This design was run with a modified .lib file in place of the original IHP SG13G2 PDK's. Gate delays, capacitances and power were changed (see the excerpt below), so these are not the results of the original IHP SG13G2. The PDK's .lef, .gds and wire RC files are unchanged.

**config.mk**
```make
export PLATFORM = ihp-sg13g2
export DESIGN_NAME = hilo_mdu
export DESIGN_NICKNAME = d
export VERILOG_FILES = /design/src/rtl/hilo_mdu.sv
export SDC_FILE = /design/constraint.sdc
export NUM_CORES = 1
export LEC_CHECK = 0
export BUFFER_PORTS_ARGS = -buffer_cell sg13g2_buf_2
export CAP_MARGIN = 5
export CORE_UTILIZATION = 56
export DETAILED_ROUTE_END_ITERATION = 8
export LIB_FILES = /design/modified/sg13g2_stdcell_typ_1p20V_25C.lib
export PLACE_DENSITY_LB_ADDON = 0.08
export SLEW_MARGIN = 15
export SYNTH_ARGS = -nofsm -noshare
export SYNTH_HDL_FRONTEND = slang
export SYNTH_SLANG_ARGS = --single-unit
```
**constraint.sdc**
```tcl
create_clock -name clk -period 4 [get_ports clk]
set_input_delay 0.2 -clock clk [delete_from_list [all_inputs] [get_ports clk]]
set_output_delay 0.2 -clock clk [all_outputs]
set_load 0.1 [all_outputs]
```
**src/rtl/hilo_mdu.sv**
```systemverilog
// hilo_mdu: architectural HI/LO registers with MTHI/MTLO, MFHI/MFLO and a 32-iteration shift-add MULT/MULTU
module hilo_mdu (
    input  logic        clk,
    input  logic        rst,
    input  logic        valid,
    input  logic [4:0]  alucontrol,
    input  logic        hilowrite,
    input  logic        hilosel,
    input  logic        ifhilo,
    input  logic [31:0] srca,
    input  logic [31:0] srcb,
    input  logic        flush,
    output logic        stall,
    output logic [31:0] hilo_rdata,
    output logic [31:0] hi,
    output logic [31:0] lo
);
    localparam logic [4:0] ALUCONTROL_MULT  = 5'b10000;
    localparam logic [4:0] ALUCONTROL_MULTU = 5'b10001;
    localparam logic [1:0] IDLE = 2'd0;
    localparam logic [1:0] MUL  = 2'd1;
    localparam logic [1:0] DONE = 2'd2;
    logic [1:0]  state;
    logic [4:0]  cnt;
    logic        neg;
    logic [63:0] acc;
    logic [63:0] mcand;
    logic [31:0] mplier;
    logic        is_mul;
    logic        is_signed;
    logic        start;
    logic        mt;
    logic [31:0] abs_a;
    logic [31:0] abs_b;
    logic [63:0] prod;
    always_comb begin
        is_mul     = alucontrol == ALUCONTROL_MULT || alucontrol == ALUCONTROL_MULTU;
        is_signed  = alucontrol == ALUCONTROL_MULT;
        start      = valid & hilowrite & is_mul & !flush & (state == IDLE);
        mt         = valid & hilowrite & !is_mul & !flush & (state == IDLE);
        stall      = start | ((state == MUL) & !flush);
        abs_a      = (is_signed & srca[31]) ? -srca : srca;
        abs_b      = (is_signed & srcb[31]) ? -srcb : srcb;
        prod       = neg ? -acc : acc;
        hilo_rdata = (valid & ifhilo) ? (hilosel ? hi : lo) : '0;
    end
    always_ff @(posedge clk) begin
        if (rst) begin
            state  <= IDLE;
            cnt    <= '0;
            neg    <= 1'b0;
            acc    <= '0;
            mcand  <= '0;
            mplier <= '0;
            hi     <= '0;
            lo     <= '0;
        end else if (state == IDLE) begin
            if (start) begin
                state  <= MUL;
                cnt    <= '0;
                neg    <= is_signed & (srca[31] ^ srcb[31]);
                acc    <= '0;
                mcand  <= {32'd0, abs_a};
                mplier <= abs_b;
            end else if (mt) begin
                if (hilosel) hi <= srca;
                else lo <= srca;
            end
        end else if (flush) begin
            state <= IDLE;
            cnt   <= '0;
        end else if (state == MUL) begin
            if (mplier[0]) acc <= acc + mcand;
            mcand  <= mcand << 1;
            mplier <= mplier >> 1;
            cnt    <= cnt + 5'd1;
            if (cnt == 5'd31) state <= DONE;
        end else begin
            // DONE: the multiply instruction is still in EX, so only write back and return to IDLE
            {hi, lo} <= prod;
            state    <= IDLE;
            cnt      <= '0;
        end
    end
endmodule
```
**ihp-sg13g2_excerpts/config.mk**
```make
# Excerpt of ihp-sg13g2/config.mk
# A value set with ?= is a default, which the design's own settings replace.
export DONT_USE_CELLS += \
sg13g2_lgcp_1 \
sg13g2_sighold \
sg13g2_slgcp_1 \
sg13g2_dfrbp_2
export MIN_ROUTING_LAYER    ?= Metal2
export MAX_ROUTING_LAYER    ?= Metal5
```
**ihp-sg13g2_excerpts/tech.lef**
```lef
# Excerpt of ihp-sg13g2/lef/sg13g2_tech.lef
LAYER Metal1
  TYPE ROUTING ;
  DIRECTION HORIZONTAL ;
  PITCH 0.42 ;
  WIDTH 0.16 ;
END Metal1
LAYER Metal2
  TYPE ROUTING ;
  DIRECTION VERTICAL ;
  PITCH 0.48 ;
  WIDTH 0.20 ;
END Metal2
LAYER Metal3
  TYPE ROUTING ;
  DIRECTION HORIZONTAL ;
  PITCH 0.42 ;
  WIDTH 0.20 ;
END Metal3
LAYER Metal4
  TYPE ROUTING ;
  DIRECTION VERTICAL ;
  PITCH 0.48 ;
  WIDTH 0.20 ;
END Metal4
LAYER Metal5
  TYPE ROUTING ;
  DIRECTION HORIZONTAL ;
  PITCH 0.42 ;
  WIDTH 0.20 ;
END Metal5
# Excerpt of ihp-sg13g2/lef/sg13g2_stdcell.lef
SITE CoreSite
  CLASS CORE ;
  SIZE 0.48 BY 3.78 ;
END CoreSite
```
**ihp-sg13g2_excerpts/setRC.tcl**
```tcl
# Excerpt of ihp-sg13g2/setRC.tcl
# Resistance in kohm and capacitance in pF, per um of wire. Final timing uses extracted values instead.
set_layer_rc -layer Metal2 -resistance 2.53519E-03 -capacitance 1.69121E-04
set_layer_rc -layer Metal3 -resistance 1.54329E-03 -capacitance 1.82832E-04
set_layer_rc -layer Metal4 -resistance 6.31424E-04 -capacitance 1.66454E-04
set_layer_rc -layer Metal5 -resistance 6.84051E-04 -capacitance 8.57431E-05
set_wire_rc -signal -resistance 2.07259E-03 -capacitance 1.73072E-04
set_wire_rc -clock -resistance 2.48603E-03 -capacitance 1.44812E-04
```
**ihp-sg13g2_excerpts/modified/cells.lib**
```liberty
/* modified .lib: these are not the original PDK's values */
/* Excerpt of the modified library that the flow read. Cells: for some kinds of gate, the type with
   the most total area after synthesis of the first run. It also covers part of the worst setup path
   after layout of the first run. Some of that path's arcs have their delay table, with only the
   index points near the path's slews and loads. Where several tables fit an arc's edges, the
   slowest sets its delay; tables that set no delay on this path are left out. The other tables are
   samples, cut to their first index points. Other cells, attributes and tables are omitted. */
/* /design/modified/sg13g2_stdcell_typ_1p20V_25C.lib (modified) */
library (sg13g2_stdcell_typ_1p20V_25C) {
  delay_model : table_lookup;
  capacitive_load_unit (1,pf);
  leakage_power_unit : "1pW";
  time_unit : "1ns";
  voltage_unit : "1V";
  nom_voltage : 1.2;
  power_lut_template (POWER_7x7ds1) {
    variable_1 : input_transition_time;
    variable_2 : total_output_net_capacitance;
  }
  lu_table_template (TIMING_DELAY_7x7ds1) {
    variable_1 : input_net_transition;
    variable_2 : total_output_net_capacitance;
  }
  power_lut_template (passive_POWER_7x1ds1) {
    variable_1 : input_transition_time;
  }
  cell (sg13g2_a21oi_1) {
    area : 9.072;
    cell_leakage_power : 235.823;
    pin (Y) {
      direction : "output";
      function : "!((A1*A2)+B1)";
      max_capacitance : 0.3;
      internal_power () {
        related_pin : "B1";
        rise_power (POWER_7x7ds1) {
          index_1 ("0.0186, 0.0966, 0.174");
          index_2 ("0.001, 0.0234");
          values ( \
            "0.00171973, 0.00206285", \
            "0.00167415, 0.00187201", \
            "0.00179224, 0.00181331" \
          );
        }
      }
    }
    pin (A1) {
      direction : "input";
      capacitance : 0.00434004;
    }
    pin (A2) {
      direction : "input";
      capacitance : 0.00439127;
    }
    pin (B1) {
      direction : "input";
      capacitance : 0.00414474;
    }
  }
  cell (sg13g2_a221oi_1) {
    area : 14.5152;
    pin (Y) {
      direction : "output";
      function : "!((A1*A2)+(B1*B2)+C1)";
      max_capacitance : 0.3;
      timing () {
        related_pin : "A1";
        timing_sense : negative_unate;
        timing_type : combinational;
        when : "(A2 * !B1 * !B2 * !C1)";
        cell_fall (TIMING_DELAY_7x7ds1) {
          index_1 ("0.0186, 0.0966");
          index_2 ("0.001, 0.0234");
          values ( \
            "0.104675, 0.308858", \
            "0.178359, 0.394787" \
          );
        }
      }
    }
    pin (A1) {
      direction : "input";
      capacitance : 0.00427183;
    }
    pin (A2) {
      direction : "input";
      capacitance : 0.00432356;
    }
    pin (B1) {
      direction : "input";
      capacitance : 0.00421132;
    }
    pin (B2) {
      direction : "input";
      capacitance : 0.00434965;
    }
    pin (C1) {
      direction : "input";
      capacitance : 0.0041125;
    }
  }
  cell (sg13g2_and2_1) {
    area : 9.072;
    cell_leakage_power : 268.34;
    pin (X) {
      direction : "output";
      function : "(A*B)";
      max_capacitance : 0.3;
    }
    pin (A) {
      direction : "input";
      capacitance : 0.00353416;
    }
    pin (B) {
      direction : "input";
      capacitance : 0.00352521;
    }
  }
  cell (sg13g2_and2_2) {
    area : 10.8864;
    pin (X) {
      direction : "output";
      function : "(A*B)";
      max_capacitance : 0.6;
      timing () {
        related_pin : "A";
        timing_sense : positive_unate;
        timing_type : combinational;
        cell_rise (TIMING_DELAY_7x7ds1) {
          index_1 ("0.0186, 0.0966");
          index_2 ("0.001, 0.0468");
          values ( \
            "0.0911096, 0.177497", \
            "0.131471, 0.218792" \
          );
        }
      }
    }
    pin (A) {
      direction : "input";
      capacitance : 0.00352871;
    }
    pin (B) {
      direction : "input";
      capacitance : 0.00354898;
    }
  }
  cell (sg13g2_buf_1) {
    area : 7.2576;
    cell_leakage_power : 142.309;
    pin (X) {
      direction : "output";
      function : "A";
      max_capacitance : 0.3;
    }
    pin (A) {
      direction : "input";
      capacitance : 0.00276134;
    }
  }
  cell (sg13g2_buf_2) {
    area : 9.072;
    pin (X) {
      direction : "output";
      function : "A";
      max_capacitance : 0.6;
      timing () {
        related_pin : "A";
        timing_sense : positive_unate;
        timing_type : combinational;
        cell_rise (TIMING_DELAY_7x7ds1) {
          index_1 ("0.174, 0.3294");
          index_2 ("0.001, 0.0468, 0.078");
          values ( \
            "0.127152, 0.205663, 0.25295", \
            "0.165015, 0.248094, 0.294611" \
          );
        }
      }
    }
    pin (A) {
      direction : "input";
      capacitance : 0.0031955;
    }
  }
  cell (sg13g2_dfrbpq_1) {
    area : 48.9888;
    cell_leakage_power : 638.145;
    pin (Q) {
      direction : "output";
      function : "IQ";
      max_capacitance : 0.3;
      timing () {
        related_pin : "CLK";
        timing_sense : non_unate;
        timing_type : rising_edge;
        cell_fall (TIMING_DELAY_7x7ds1) {
          index_1 ("0.0186, 0.0966");
          index_2 ("0.0234, 0.039");
          values ( \
            "0.276036, 0.321725", \
            "0.325846, 0.371716" \
          );
        }
      }
    }
    pin (CLK) {
      direction : "input";
      capacitance : 0.00282507;
      internal_power () {
        rise_power (passive_POWER_7x1ds1) {
          index_1 ("0.0186, 0.0966, 0.174");
          values ( \
            "0.00784323, 0.00756895, 0.0075877" \
          );
        }
      }
    }
    pin (D) {
      direction : "input";
      capacitance : 0.00144801;
    }
    pin (RESET_B) {
      direction : "input";
      capacitance : 0.00518839;
    }
    ff (IQ,IQN) {
      clear : "RESET_B'";
      clocked_on : "CLK";
      next_state : "D";
    }
  }
  cell (sg13g2_inv_1) {
    area : 5.4432;
    cell_leakage_power : 76.2339;
    pin (Y) {
      direction : "output";
      function : "!(A)";
      max_capacitance : 0.3;
      timing () {
        related_pin : "A";
        timing_sense : negative_unate;
        timing_type : combinational;
        cell_rise (TIMING_DELAY_7x7ds1) {
          index_1 ("0.0186, 0.0966");
          index_2 ("0.001, 0.0234");
          values ( \
            "0.0302301, 0.124798", \
            "0.0585551, 0.187247" \
          );
        }
      }
    }
    pin (A) {
      direction : "input";
      capacitance : 0.00384238;
    }
  }
  cell (sg13g2_mux2_1) {
    area : 18.144;
    cell_leakage_power : 416.313;
    pin (X) {
      direction : "output";
      function : "(!S*A0)+(S*A1)";
      max_capacitance : 0.3;
      timing () {
        related_pin : "A0";
        timing_sense : positive_unate;
        timing_type : combinational;
        cell_rise (TIMING_DELAY_7x7ds1) {
          index_1 ("0.0186, 0.0966, 0.174");
          index_2 ("0.001, 0.0234, 0.039");
          values ( \
            "0.0979808, 0.185564, 0.240616", \
            "0.142025, 0.230021, 0.285192", \
            "0.171996, 0.2611, 0.316449" \
          );
        }
      }
    }
    pin (A0) {
      direction : "input";
      capacitance : 0.00280836;
    }
    pin (A1) {
      direction : "input";
      capacitance : 0.00291346;
    }
    pin (S) {
      direction : "input";
      capacitance : 0.00510081;
    }
  }
  cell (sg13g2_nand2_1) {
    area : 7.2576;
    cell_leakage_power : 164.929;
    pin (Y) {
      direction : "output";
      function : "!(A*B)";
      max_capacitance : 0.3;
      timing () {
        related_pin : "A";
        timing_sense : negative_unate;
        timing_type : combinational;
        cell_rise (TIMING_DELAY_7x7ds1) {
          index_1 ("0.0186, 0.0966");
          index_2 ("0.001, 0.0234");
          values ( \
            "0.029079, 0.111181", \
            "0.0559432, 0.165777" \
          );
        }
      }
      internal_power () {
        related_pin : "B";
        rise_power (POWER_7x7ds1) {
          index_1 ("0.0186, 0.0966, 0.174");
          index_2 ("0.001, 0.0234, 0.039");
          values ( \
            "0.00210997, 0.00226955, 0.00224286", \
            "0.00194495, 0.00212231, 0.00212793", \
            "0.00207079, 0.0020556, 0.00209574" \
          );
        }
      }
    }
    pin (A) {
      direction : "input";
      capacitance : 0.00412688;
    }
    pin (B) {
      direction : "input";
      capacitance : 0.00425871;
    }
  }
  cell (sg13g2_nor2_1) {
    area : 7.2576;
    cell_leakage_power : 189.895;
    pin (Y) {
      direction : "output";
      function : "!(A+B)";
      max_capacitance : 0.3;
    }
    pin (A) {
      direction : "input";
      capacitance : 0.00352719;
    }
    pin (B) {
      direction : "input";
      capacitance : 0.00338611;
    }
  }
  cell (sg13g2_nor4_2) {
    area : 21.7728;
    pin (Y) {
      direction : "output";
      function : "!(A+B+C+D)";
      max_capacitance : 0.6;
      timing () {
        related_pin : "B";
        timing_sense : negative_unate;
        timing_type : combinational;
        cell_rise (TIMING_DELAY_7x7ds1) {
          index_1 ("0.0186, 0.0966");
          index_2 ("0.001, 0.0468");
          values ( \
            "0.21706, 0.777666", \
            "0.268815, 0.832132" \
          );
        }
      }
    }
    pin (A) {
      direction : "input";
      capacitance : 0.0066803;
    }
    pin (B) {
      direction : "input";
      capacitance : 0.00663191;
    }
    pin (C) {
      direction : "input";
      capacitance : 0.00657959;
    }
    pin (D) {
      direction : "input";
      capacitance : 0.00641941;
    }
  }
  cell (sg13g2_o21ai_1) {
    area : 9.072;
    cell_leakage_power : 201.358;
    pin (Y) {
      direction : "output";
      function : "!((A1+A2)*B1)";
      max_capacitance : 0.3;
      timing () {
        related_pin : "A1";
        timing_sense : negative_unate;
        timing_type : combinational;
        cell_rise (TIMING_DELAY_7x7ds1) {
          index_1 ("0.0186, 0.0966");
          index_2 ("0.001, 0.0234");
          values ( \
            "0.0808782, 0.270589", \
            "0.115371, 0.309799" \
          );
        }
      }
    }
    pin (A1) {
      direction : "input";
      capacitance : 0.00505732;
    }
    pin (A2) {
      direction : "input";
      capacitance : 0.0050109;
    }
    pin (B1) {
      direction : "input";
      capacitance : 0.00481445;
    }
  }
  cell (sg13g2_or2_1) {
    area : 9.072;
    cell_leakage_power : 216.003;
    pin (X) {
      direction : "output";
      function : "(A+B)";
      max_capacitance : 0.3;
      timing () {
        related_pin : "A";
        timing_sense : positive_unate;
        timing_type : combinational;
        cell_rise (TIMING_DELAY_7x7ds1) {
          index_1 ("0.0186, 0.0966");
          index_2 ("0.001, 0.0234, 0.039");
          values ( \
            "0.069331, 0.150479, 0.203902", \
            "0.115042, 0.196834, 0.250322" \
          );
        }
      }
    }
    pin (A) {
      direction : "input";
      capacitance : 0.00261688;
    }
    pin (B) {
      direction : "input";
      capacitance : 0.00243495;
    }
  }
  cell (sg13g2_tiehi) {
    area : 7.2576;
    cell_leakage_power : 64.4534;
    pin (L_HI) {
      direction : "output";
      function : "1";
    }
  }
  cell (sg13g2_xnor2_1) {
    area : 14.5152;
    cell_leakage_power : 393.429;
    pin (Y) {
      direction : "output";
      function : "!(A^B)";
      max_capacitance : 0.3;
      timing () {
        related_pin : "A";
        timing_sense : positive_unate;
        timing_type : combinational;
        when : "B";
        cell_fall (TIMING_DELAY_7x7ds1) {
          index_1 ("0.0966, 0.174, 0.3294");
          index_2 ("0.001, 0.0234");
          values ( \
            "0.16864, 0.321837", \
            "0.205675, 0.359627", \
            "0.258866, 0.414532" \
          );
        }
      }
    }
    pin (A) {
      direction : "input";
      capacitance : 0.00697102;
    }
    pin (B) {
      direction : "input";
      capacitance : 0.0063095;
    }
  }
}
```
Results with the modified .lib:
==> Cells and area after synthesis of the first run, for the excerpt's cell types <==
{ "synth_cell_usage": {"columns": ["cell_type", "count", "area_um2"], "rows": [
  ["dfrbpq_1", 232, 11365.4],
  ["nand2_1", 450, 3265.9],
  ["a21oi_1", 296, 2685.3],
  ["o21ai_1", 223, 2023.1],
  ["buf_1", 263, 1908.7],
  ["nor2_1", 243, 1763.6],
  ["xnor2_1", 116, 1683.8],
  ["a221oi_1", 67, 972.5],
  ["or2_1", 72, 653.2],
  ["and2_1", 47, 426.4],
  ["inv_1", 74, 402.8],
  ["buf_2", 40, 362.9],
  ["nor4_2", 11, 239.5],
  ["mux2_1", 7, 127.0],
  ["tiehi", 1, 7.3],
  ["other types (20)", 500, 5818.9],
  ["total", 2642, 33706.3]
]} }

==> Worst setup path after layout of the first run, arc by arc <==
With extracted wires. A load is pins plus wire; the timer also models wire resistance, so a delay can differ from the table's value at that load.
{ "layout_launch": {"path_kind": "register to register", "launch_clk_at_ns": 0.3474} }
{ "layout_arcs": {"columns": ["cell_type", "pins", "edge_in_out", "wire_delay_in_ns", "input_slew_ns", "fanout", "load_cap_pF", "cell_delay_ns"], "rows": [
  ["dfrbpq_1", "CLK to Q", "rise to fall", 0.0000, 0.0312, 5, 0.0349, 0.3174],
  ["a22oi_1", "B1 to Y", "fall to rise", 0.0008, 0.1481, 1, 0.0143, 0.3850],
  ["o21ai_1", "A1 to Y", "rise to fall", 0.0003, 0.3362, 2, 0.0101, 0.2060],
  ["a21o_1", "A1 to X", "fall to fall", 0.0002, 0.1351, 1, 0.0065, 0.3016],
  ["a221oi_1", "B2 to Y", "fall to rise", 0.0001, 0.0766, 1, 0.0114, 0.4540],
  ["o21ai_1", "B1 to Y", "rise to fall", 0.0002, 0.4168, 1, 0.0048, 0.1378],
  ["buf_2", "A to X", "fall to fall", 0.0000, 0.1156, 2, 0.0226, 0.1433],
  ["o21ai_1", "A1 to Y", "fall to rise", 0.0008, 0.0525, 1, 0.0131, 0.1992],
  ["buf_2", "A to X", "rise to rise", 0.0003, 0.1945, 4, 0.0191, 0.1634],
  ["buf_1", "A to X", "rise to rise", 0.0003, 0.0587, 1, 0.0040, 0.0816],
  ["and2_2", "A to X", "rise to rise", 0.0000, 0.0295, 3, 0.0319, 0.1546],
  ["a221oi_1", "A1 to Y", "rise to fall", 0.0008, 0.0907, 1, 0.0078, 0.2379],
  ["nor3_2", "B to Y", "fall to rise", 0.0001, 0.2010, 2, 0.0160, 0.3694],
  ["a21oi_2", "A1 to Y", "rise to fall", 0.0001, 0.3085, 1, 0.0082, 0.2574],
  ["xnor2_1", "A to Y", "fall to fall", 0.0001, 0.1783, 2, 0.0104, 0.2717],
  ["buf_1", "A to X", "fall to fall", 0.0002, 0.1443, 1, 0.0055, 0.1180],
  ["and3_1", "C to X", "fall to fall", 0.0001, 0.0330, 1, 0.0101, 0.1110],
  ["nor4_2", "B to Y", "fall to rise", 0.0001, 0.0494, 1, 0.0058, 0.2968]
]} }
{ "layout_path_end": {"arrival_ns": 4.5577, "t_required_ns": 4.1077, "path_slack_ns": -0.4500} }

Results with the modified .lib:
==> results of run 1 <==
[per-stage QoR]
stage / setup slack (ns) / utilization (%)
floorplan: -0.2615 / -
global placement: -0.3596 / 66.50
detailed placement: -0.4536 / 66.50
CTS: -0.2762 / 70.56
global route: -0.7495 / 72.44
finish: -0.4500 / 72.44
[where the power goes]
group / internal (mW) / switching [mW]
clock: 1.15 / 0.803
combinational: 0.0699 / 0.239
sequential: 2.25 / 0.0116
[logic make-up (layout without fill, tap and decap cells)]
family,after synthesis,after routing,share of synthesized area (%)
AO/OA/AOI/OAI,678,678,20.12
other,1,232,0.02153
buffers and inverters,388,1036,8.543
AND/OR/NAND/NOR,1124,1124,28.09
XOR/XNOR,212,212,9.130
flip-flops,232,232,33.72
multiplexers,7,7,0.3768
[worst max-delay path by stage]
stage | slack, ns | from | to
after floorplan | -0.26 | acc[0] | hi[30]
after global placement | -0.36 | acc[5] | acc[24]
after detailed placement | -0.45 | mcand[4] | acc[63]
after CTS | -0.28 | acc[5] | acc[24]
after global routing | -0.75 | acc[5] | acc[52]
final | -0.45 | acc[22] | acc[52]
[critical path: stages (launching register included)]
cell and delay (ns):
dfrbpq_1 0.32, a22oi_1 0.38, o21ai_1 0.21, a21o_1 0.30, a221oi_1 0.45, o21ai_1 0.14, buf_2 0.14, o21ai_1 0.20
buf_2 0.16, buf_1 0.08, and2_2 0.15, a221oi_1 0.24, nor3_2 0.37, a21oi_2 0.26, xnor2_1 0.27, buf_1 0.12
and3_1 0.11, nor4_2 0.30
[cells in the mapped netlist, types with 6 or more instances]
cell type	instances	area, um2
or3_1	20	254.0
nor3_2	8	130.6
or2_1	72	653.2
o21ai_1	223	2023
a21oi_2	7	101.6
nand3b_1	14	177.8
buf_4	6	87.09
buf_2	40	362.9
nor4_1	23	250.4
a21oi_1	296	2685
nand4_1	18	196.0
xnor2_1	116	1684
and3_1	14	177.8
nor2b_1	16	145.2
xor2_1	96	1393
a21o_1	41	520.7
buf_1	263	1909
a22oi_1	44	477.3
inv_1	74	402.8
nor3_1	66	598.8
or4_1	11	159.7
mux2_1	7	127.0
a221oi_1	67	972.5
nand2b_1	27	244.9
nand3_1	76	689.5
nor4_2	11	239.5
nor2_1	243	1764
and2_1	47	426.4
dfrbpq_1	232	11370
nand2_1	450	3266
[state kept, by name, summed over array words and instances, names as in the netlist]
name,count
hi,32
state,2
lo,32
mcand,64
cnt,5
mplier,32
neg,1
acc,64
[what timing repair did]
action,4_1_cts,5_1_grt
pin swaps,94,163
setup endpoints to repair,42,67
setup buffers,66,91
gates resized for setup,65,141
[routing by layer]
| metal | wire length, um | share of wire (%) |
|---|---|---|
| Metal2 | 46650 | 50 |
| Metal3 | 38540 | 41 |
| Metal4 | 7731 | 8.3 |
| Metal5 | 236 | 0.25 |
[final cells by class]
type	count	share of cell area [%]
Multi-Input combinational cell	2021	46.70
Timing Repair Buffer	921	18.00
Clock buffer	41	3.878
Inverter	74	0.9473
Tie cell	232	3.925
Sequential cell	232	26.55
==> summary.txt, run 1 <==
status = complete, but fails checks
failing checks = setup timing
fin nets = 3596
total chip power = 4.522 mW
vias in the first global route = 20110
reg2reg end = acc[52]
end point of the worst hold path = mcand[55]
Top Usage Layer GRT = Metal2
WHS = 0.1400 ns
HP Start = rst
CTS Buf Count = 38
via count = 21590
Arrival @ worst endpoint = 4.56 ns
Initial Utilization = 56.92%
Metal3 usage in global routing = 22.22%
fin crit share = 111.3%
drt wl/cell = 26.46 um
# IOs = 173
Critical Path RT = 4.11 ns
remaining antenna violation count = 0
Period minus WS final = 4.450 ns
area grow syn2layout = 27.28%
Vias per Instance = 6.131
hold-fix buffers at CTS = 0
fill count = 2894
Sink Count = 232
final hold vios = 0
GRT Residual Overflow = 0
Clock Tree Buf Depth = 3
post-detail-place hpwl = 72.45 mm
largest net degree at the start of global routing = 9
Slew @ Worst Pin = 0.8790 ns
clk root buf = buf_8
area occupied by registers = 11390 um2
first drt pass iteration count = 5
CTS tree = built
Avg Synthesized Cell Area = 12.76 um2
area used by multi-input combinational logic = 20030 um2
final std cells w/o fill = 3521
Fmax = 224.7 MHz
Crit Path Max Fanout = 5
grt Metal4 use = 1.201%
hold path depth = 2
final wirelength = 93.16 mm
Main synth FF type = dfrbpq_1
Inserted Diodes = 0
routability cong. = 0.5278
setup_tns = -7.682 ns
register area share after synthesis = 33.72%
startpoint types = flip-flop
number of tapcells = 0
Die X-Extent = 280.3 um
Netlist Area Pre-Place = 33710 um2
Worst Skew = 0.01160 ns
Max IR drop VDD = 3510 uV
unrepaired setup endpoints after global routing = yes
CP endpoint kind = flip-flop
die area = 78590 um2
#FFs+latches synth = 232
IO Port Bufs = 172
initial antenna violation count = 0
max_slew headroom = 64.94%
Clk pin slew, worst setup/hold paths = 0.03 ns
Slew Viols, Final = 0
R2R cell count = 17
Setup-failing EPs final = 43
drt drc = 0
num rows = 64
commonest cells after routing, fill and taps aside = 586 x buf_1, 441 x nand2_1, 296 x buf_2, 254 x a21oi_1, 232 x tiehi
max-fanout violation count = 0
first-pass GRT wire length = 139.1 mm
max cap viols = 0
PwrDens = 105.4 nW/um2
Clock Latency Late Sink = 0.35 ns
commonest non-fill, non-tap cell in the layout = buf_1
reg2reg start = acc[22]
setup slack after layout = -0.4500 ns
GRT Metal2 Usage = 38.01%
Ys Warns = 1
share of cells above drive strength 1 = 15.05%
critical path class = reg2reg
worst min-delay path class = in2reg
Synth cell types = 35
dpl cells = 3364
Leak = 1658 nW
GRT Total Usage = 14.96%
placed cell area = 39380 um2
number of H-tree levels = 3
R2R Setup Slk = -0.45 ns
Iter 0 DRT Violations = 1527
Finished Cell Area = 42900 um2
Die Ht = 280.3 um
Cells after Synth = 2642
core footprint = 59220 um2
(Power assumes the default switching activity.)
==> run 2, diff against run 1 <==
--- a/config.mk
+++ b/config.mk
@@ -11,6 +11,7 @@
 export DETAILED_ROUTE_END_ITERATION = 8
 export LIB_FILES = /design/modified/sg13g2_stdcell_typ_1p20V_25C.lib
 export PLACE_DENSITY_LB_ADDON = 0.08
+export RECOVER_POWER = 50
 export SLEW_MARGIN = 15
 export SYNTH_ARGS = -nofsm -noshare
 export SYNTH_HDL_FRONTEND = slang
Results with the modified .lib:
==> summary.txt, run 2 (same netlist as run 1, synthesis figures left out) <==
Crit Path Max Fanout = 5
die area = 78590 um2
R2R Setup Slk = -0.46 ns
Initial Utilization = 56.92%
Clock Tree Buf Depth = 3
Iter 0 DRT Violations = 1642
largest registers = acc (64), mcand (64)
crit-path most repeated cell = o21ai_1
DRT Metal2 WL = 46.21 mm
Setup-failing EPs final = 42
Slew @ Worst Pin = 0.8926 ns
GRT Total Usage = 14.96%
remaining antenna violation count = 0
CTS Buf Count = 38
clk root buf = buf_8
Metal3 usage in global routing = 22.22%
Clk pin slew, worst setup/hold paths = 0.03 ns
CTS tree = built
GRT Residual Overflow = 0
end point of the worst hold path = mcand[55]
Bufs and invs on worst path = 4
hold path depth = 2
CP endpoint kind = flip-flop
largest net degree at the start of global routing = 9
reg2reg end = acc[52]
Sink Count = 232
critical path class = reg2reg
final wirelength = 92.98 mm
core footprint = 59220 um2
final hold vios = 0
Leak = 1649 nW
max_slew headroom = 64.40%
Slew Viols, Final = 0
PwrDens = 105.8 nW/um2
vias in the first global route = 20110
Die X-Extent = 280.3 um
max-fanout violation count = 0
Top Usage Layer GRT = Metal2
area grow syn2layout = 26.73%
R2R cell count = 17
Fmax = 224.5 MHz
Max IR drop VDD = 3534 uV
Worst Skew = 0.01238 ns
via count = 21540
initial antenna violation count = 0
max cap viols = 0
setup slack after layout = -0.4552 ns
num rows = 64
startpoint types = flip-flop
share of cells above drive strength 1 = 12.27%
drt wl/cell = 26.41 um
# IOs = 173
Clock Latency Late Sink = 0.36 ns
Critical Path RT = 4.11 ns
drt drc = 0
DR WL Metal4 = 8.099 mm
Metal3 WL = 38.50 mm
fin nets = 3596
Worst path slowest cell = a221oi_1
reg2reg start = acc[22]
Die Ht = 280.3 um
Critical path origin = acc[22]
post-detail-place hpwl = 72.45 mm
HP Start = rst
Vias per Instance = 6.118
Arrival @ worst endpoint = 4.57 ns
Final Util = 72.13%
IO Port Bufs = 172
failing checks = setup timing
grt Metal4 use = 1.201%
status = complete, but fails checks
total chip power = 4.519 mW
unrepaired setup endpoints after global routing = yes
hold-fix buffers at CTS = 0
GRT Metal2 Usage = 38.01%
number of tapcells = 0
fin crit share = 111.4%
Period minus WS final = 4.455 ns
Inserted Diodes = 0
first drt pass iteration count = 5
worst path cell trace = a22oi_1 > o21ai_1 > a21o_1 > a221oi_1 > o21ai_1 > buf_2 > o21ai_1 > buf_2 > buf_1 > and2_2 > a221oi_1 > nor3_2 > a21oi_2 > xnor2_1 > buf_1 > and3_1 > nor4_2
commonest non-fill, non-tap cell in the layout = buf_1
commonest cells after routing, fill and taps aside = 683 x buf_1, 441 x nand2_1, 254 x a21oi_1, 232 x tiehi, 227 x nor2_1
worst min-delay path class = in2reg
cell family with most CP delay = compound AO/OA/AOI/OAI gates
first-pass GRT wire length = 139.1 mm
Crit path largest cell delay = 0.46 ns
routability cong. = 0.5278
number of H-tree levels = 3
-- run 2: cell count changes in the layout (fill, tap and decap cells not counted) --
cell,before,now
buf_1,586,683
nor4_1,16,17
buf_2,296,199
nor4_2,18,17
-- run 2: worst max path at each step --
stage | endpoint | slack [ns] | cells past startpoint
floorplan | hi[30] | -0.26 | 17
global placement | acc[24] | -0.36 | 17
detailed placement | acc[63] | -0.45 | 15
CTS | acc[24] | -0.28 | 20
global route | acc[52] | -0.75 | 20
finish | acc[52] | -0.46 | 17
-- run 2: per-stage QoR --
step | hold slack, ns | instance area, um2 | setup slack [ns] | std cells | setup TNS (ns)
2_1_floorplan | 0.3775 | 35490 | -0.2615 | 2873 | -2.028
3_3_place_gp | 0.3988 | 39380 | -0.3596 | 3364 | -4.220
3_5_place_dp | 0.4128 | 39380 | -0.4536 | 3364 | -6.949
4_1_cts | 0.1046 | 41790 | -0.2762 | 3465 | -3.268
5_1_grt | 0.1269 | 42720 | -0.7495 | 3521 | -21.55
6_report | 0.1364 | 42720 | -0.4552 | 3521 | -7.904
-- run 2: timing repair --
item | CTS | global route
setup endpoints to repair | 42 | 67
resized for setup | 65 | 141
pin swaps | 94 | 163
hold endpoints to repair | 0 | 0
setup buffers | 66 | 91
-- run 2: layout make-up --
| type | instances | area [um2] |
|---|---|---|
| Timing Repair Buffer | 921 | 7546 |
| Multi-Input combinational cell | 2021 | 20020 |
| Inverter | 74 | 406.4 |
| Sequential cell | 232 | 11390 |
| Tie cell | 232 | 1684 |
| Clock buffer | 41 | 1664 |
| Fill cell | 2965 | 16510 |
-- run 2: layer usage --
| layer | up-vias | part of all wire (%) |
|---|---|---|
| Metal5 | - | 0.18 |
| Metal4 | 12 | 8.7 |
| Metal3 | 1110 | 41 |
| Metal2 | 9838 | 50 |
| Metal1 | 10580 | - |
-- run 2: power by group --
group | switching (mW) | internal [mW]
Sequential | 0.0113 | 2.25
Clock | 0.804 | 1.15
Combinational | 0.238 | 0.0670
-- run 2: worst reg2reg max path, stage by stage (launching register included) --
cell	delay (ns)
dfrbpq_1	0.32
a22oi_1	0.37
o21ai_1	0.20
a21o_1	0.30
a221oi_1	0.46
o21ai_1	0.15
buf_2	0.15
o21ai_1	0.21
buf_2	0.17
buf_1	0.08
and2_2	0.16
a221oi_1	0.24
nor3_2	0.37
a21oi_2	0.26
xnor2_1	0.27
buf_1	0.12
and3_1	0.11
nor4_2	0.29
==> run 3, diff against run 2 <==
--- a/config.mk
+++ b/config.mk
@@ -12,6 +12,7 @@
 export LIB_FILES = /design/modified/sg13g2_stdcell_typ_1p20V_25C.lib
 export PLACE_DENSITY_LB_ADDON = 0.08
 export RECOVER_POWER = 50
+export SKIP_LAST_GASP = 1
 export SLEW_MARGIN = 15
 export SYNTH_ARGS = -nofsm -noshare
 export SYNTH_HDL_FRONTEND = slang
==> constraint.sdc (replaced) <==
create_clock -name clk -period 5.25 [get_ports clk]
set_input_delay 0.2625 -clock clk [delete_from_list [all_inputs] [get_ports clk]]
set_output_delay 0.2625 -clock clk [all_outputs]
set_load 0.1 [all_outputs]
Results with the modified .lib:
==> summary.txt, run 3 (same netlist as run 1, synthesis figures left out) <==
status = finished clean
GRT Metal2 Usage = 34.89%
largest net degree at the start of global routing = 9
Clk network pwr share = 43.2%
Critical Path RT = 5.36 ns
fin nets = 3142
core footprint = 59220 um2
Fmax = 199.0 MHz
die area = 78590 um2
worst path cell trace = buf_1 > a22oi_1 > nor3_1 > a21o_1 > a21oi_2 > a21oi_2 > o21ai_1 > a221oi_1 > or3_1 > a21o_1 > a21oi_1 > xnor2_1 > nor2_1 > nor4_1
CTS Buf Count = 38
critical path class = reg2reg
via count = 19420
area grow syn2layout = 13.16%
max cap viols = 0
Leak = 1855 nW
Worst Skew = 0.01472 ns
CTS tree = built
largest registers = acc (64), mcand (64)
Period minus WS final = 5.026 ns
sw frac = 22.89%
Logic pwr share = 6.5%
drt drc = 0
dpl cells = 3019
Clock Tree Buf Depth = 3
Initial Utilization = 56.92%
number of H-tree levels = 3
commonest non-fill, non-tap cell in the layout = nand2_1
hold-fix buffers at CTS = 0
Max IR drop VDD = 5827 uV
Sink Count = 232
routability cong. = 0.5338
grt Metal4 use = 0.7567%
commonest cells after routing, fill and taps aside = 450 x nand2_1, 376 x buf_1, 296 x a21oi_1, 242 x nor2_1
num rows = 64
Crit Path Max Fanout = 7
Sequential Power Share = 50.3%
total chip power = 3.421 mW
# IOs = 173
Inserted Diodes = 0
final wirelength = 84.25 mm
Top Usage Layer GRT = Metal2
vias in the first global route = 18310
number of tapcells = 0
GRT Total Usage = 13.76%
initial antenna violation count = 0
cell family with most CP delay = compound AO/OA/AOI/OAI gates
first-pass GRT wire length = 128.0 mm
IO Port Bufs = 172
Clock Latency Late Sink = 0.35 ns
worst min-delay path class = in2reg
clk root buf = buf_8
Bufs and invs on worst path = 1
first drt pass iteration count = 5
Die X-Extent = 280.3 um
fill count = 3271
Setup-failing EPs final = 0
post-detail-place hpwl = 68.18 mm
Metal3 usage in global routing = 20.83%
Clk pin slew, worst setup/hold paths = 0.03 ns
Die Ht = 280.3 um
GRT Residual Overflow = 0
share of cells above drive strength 1 = 5.380%
Crit path largest cell delay = 0.49 ns
drt wl/cell = 27.47 um
Vias per Instance = 6.332
Arrival @ worst endpoint = 5.14 ns
Slew @ Worst Pin = 0.9505 ns
max-fanout violation count = 0
Int Pwr = 2.636 mW
PwrDens = 89.68 nW/um2
Slew Viols, Final = 0
fin crit share = 95.73%
Worst path slowest cell = a21o_1
Iter 0 DRT Violations = 1309
max_slew headroom = 62.09%
remaining antenna violation count = 0
startpoint types = flip-flop
unrepaired setup endpoints after global routing = yes
final hold vios = 0
CP endpoint kind = flip-flop
Net Sw Power = 0.7829 mW
final std cells w/o fill = 3067
-- run 3: cell count changes in the layout (fill, tap and decap cells not counted), moves of 19 or more --
| cell | change |
|---|---|
| buf_8 | -24 |
| a21oi_1 | +42 |
| nor3_2 | -19 |
| buf_1 | -307 |
| a21oi_2 | -42 |
| nor3_1 | +19 |
| buf_2 | -111 |
-- run 3: per-layer routing --
layer   wire, um  vias up
Metal5        29        -
Metal4      5922        2
Metal3     35720      761
Metal2     42570     8988
Metal1         -     9668
-- run 3: stage by stage --
step | util [%] | worst slack (ns) | instance area (um2) | hold slack, ns | TNS (ns)
2_1_floorplan | - | 0.8593 | 35380 | 0.3775 | 0
4_1_cts | 64.61 | 0.1214 | 38260 | 0.1927 | 0
5_1_grt | 64.41 | -0.1097 | 38140 | 0.2106 | -0.1929
3_3_place_gp | 61.80 | 0.3268 | 36600 | 0.3964 | 0
3_5_place_dp | 61.80 | 0.1662 | 36600 | 0.4019 | 0
6_report | 64.41 | 0.2241 | 38140 | 0.2196 | 0
-- run 3: worst register-to-register path: cells and delay by family (launching register included) --
family	cells	stage delay, ns
AND/OR/NAND/NOR	4	1.10
buffers and inverters	1	0.18
AO/OA/AOI/OAI	8	2.89
XOR/XNOR	1	0.26
flip-flops	1	0.36
-- run 3: power by group through the flow --
| stage | clock [mW] | combinational [mW] | sequential (mW) |
|---|---|---|---|
| 5_1_grt | 1.54 | 0.243 | 1.72 |
| 3_3_place_gp | 0 | 0.218 | 1.74 |
| 6_report | 1.48 | 0.223 | 1.72 |
| 2_1_floorplan | 0 | 0.117 | 1.76 |
| 4_1_cts | 1.49 | 0.222 | 1.72 |
| 3_5_place_dp | 0 | 0.221 | 1.74 |
-- run 3: path summary, 6_finish.rpt --
kind                   start          to  slack, ns  cells past startpoint
setup / recovery    mcand[5]     acc[62]       0.22                     14
hold / removal           rst   mcand[56]       0.22                      2
setup reg to reg    mcand[5]     acc[62]       0.22                     14
hold reg to reg   mplier[19]  mplier[19]       0.42                      2
-- run 3: cell type report --
type	instances	area, um2	share of cell area, %
Clock buffer	41	1664	4.362
Inverter	74	402.8	1.056
Multi-Input combinational cell	2021	19460	51.01
Sequential cell	232	11370	29.80
Tie cell	232	1684	4.414
Timing Repair Buffer	467	3571	9.362
-- run 3: timing repair --
action	4_1_cts	5_1_grt
endpoints found under the setup margin	0	9
setup buffers	0	7
gates resized for setup	0	3
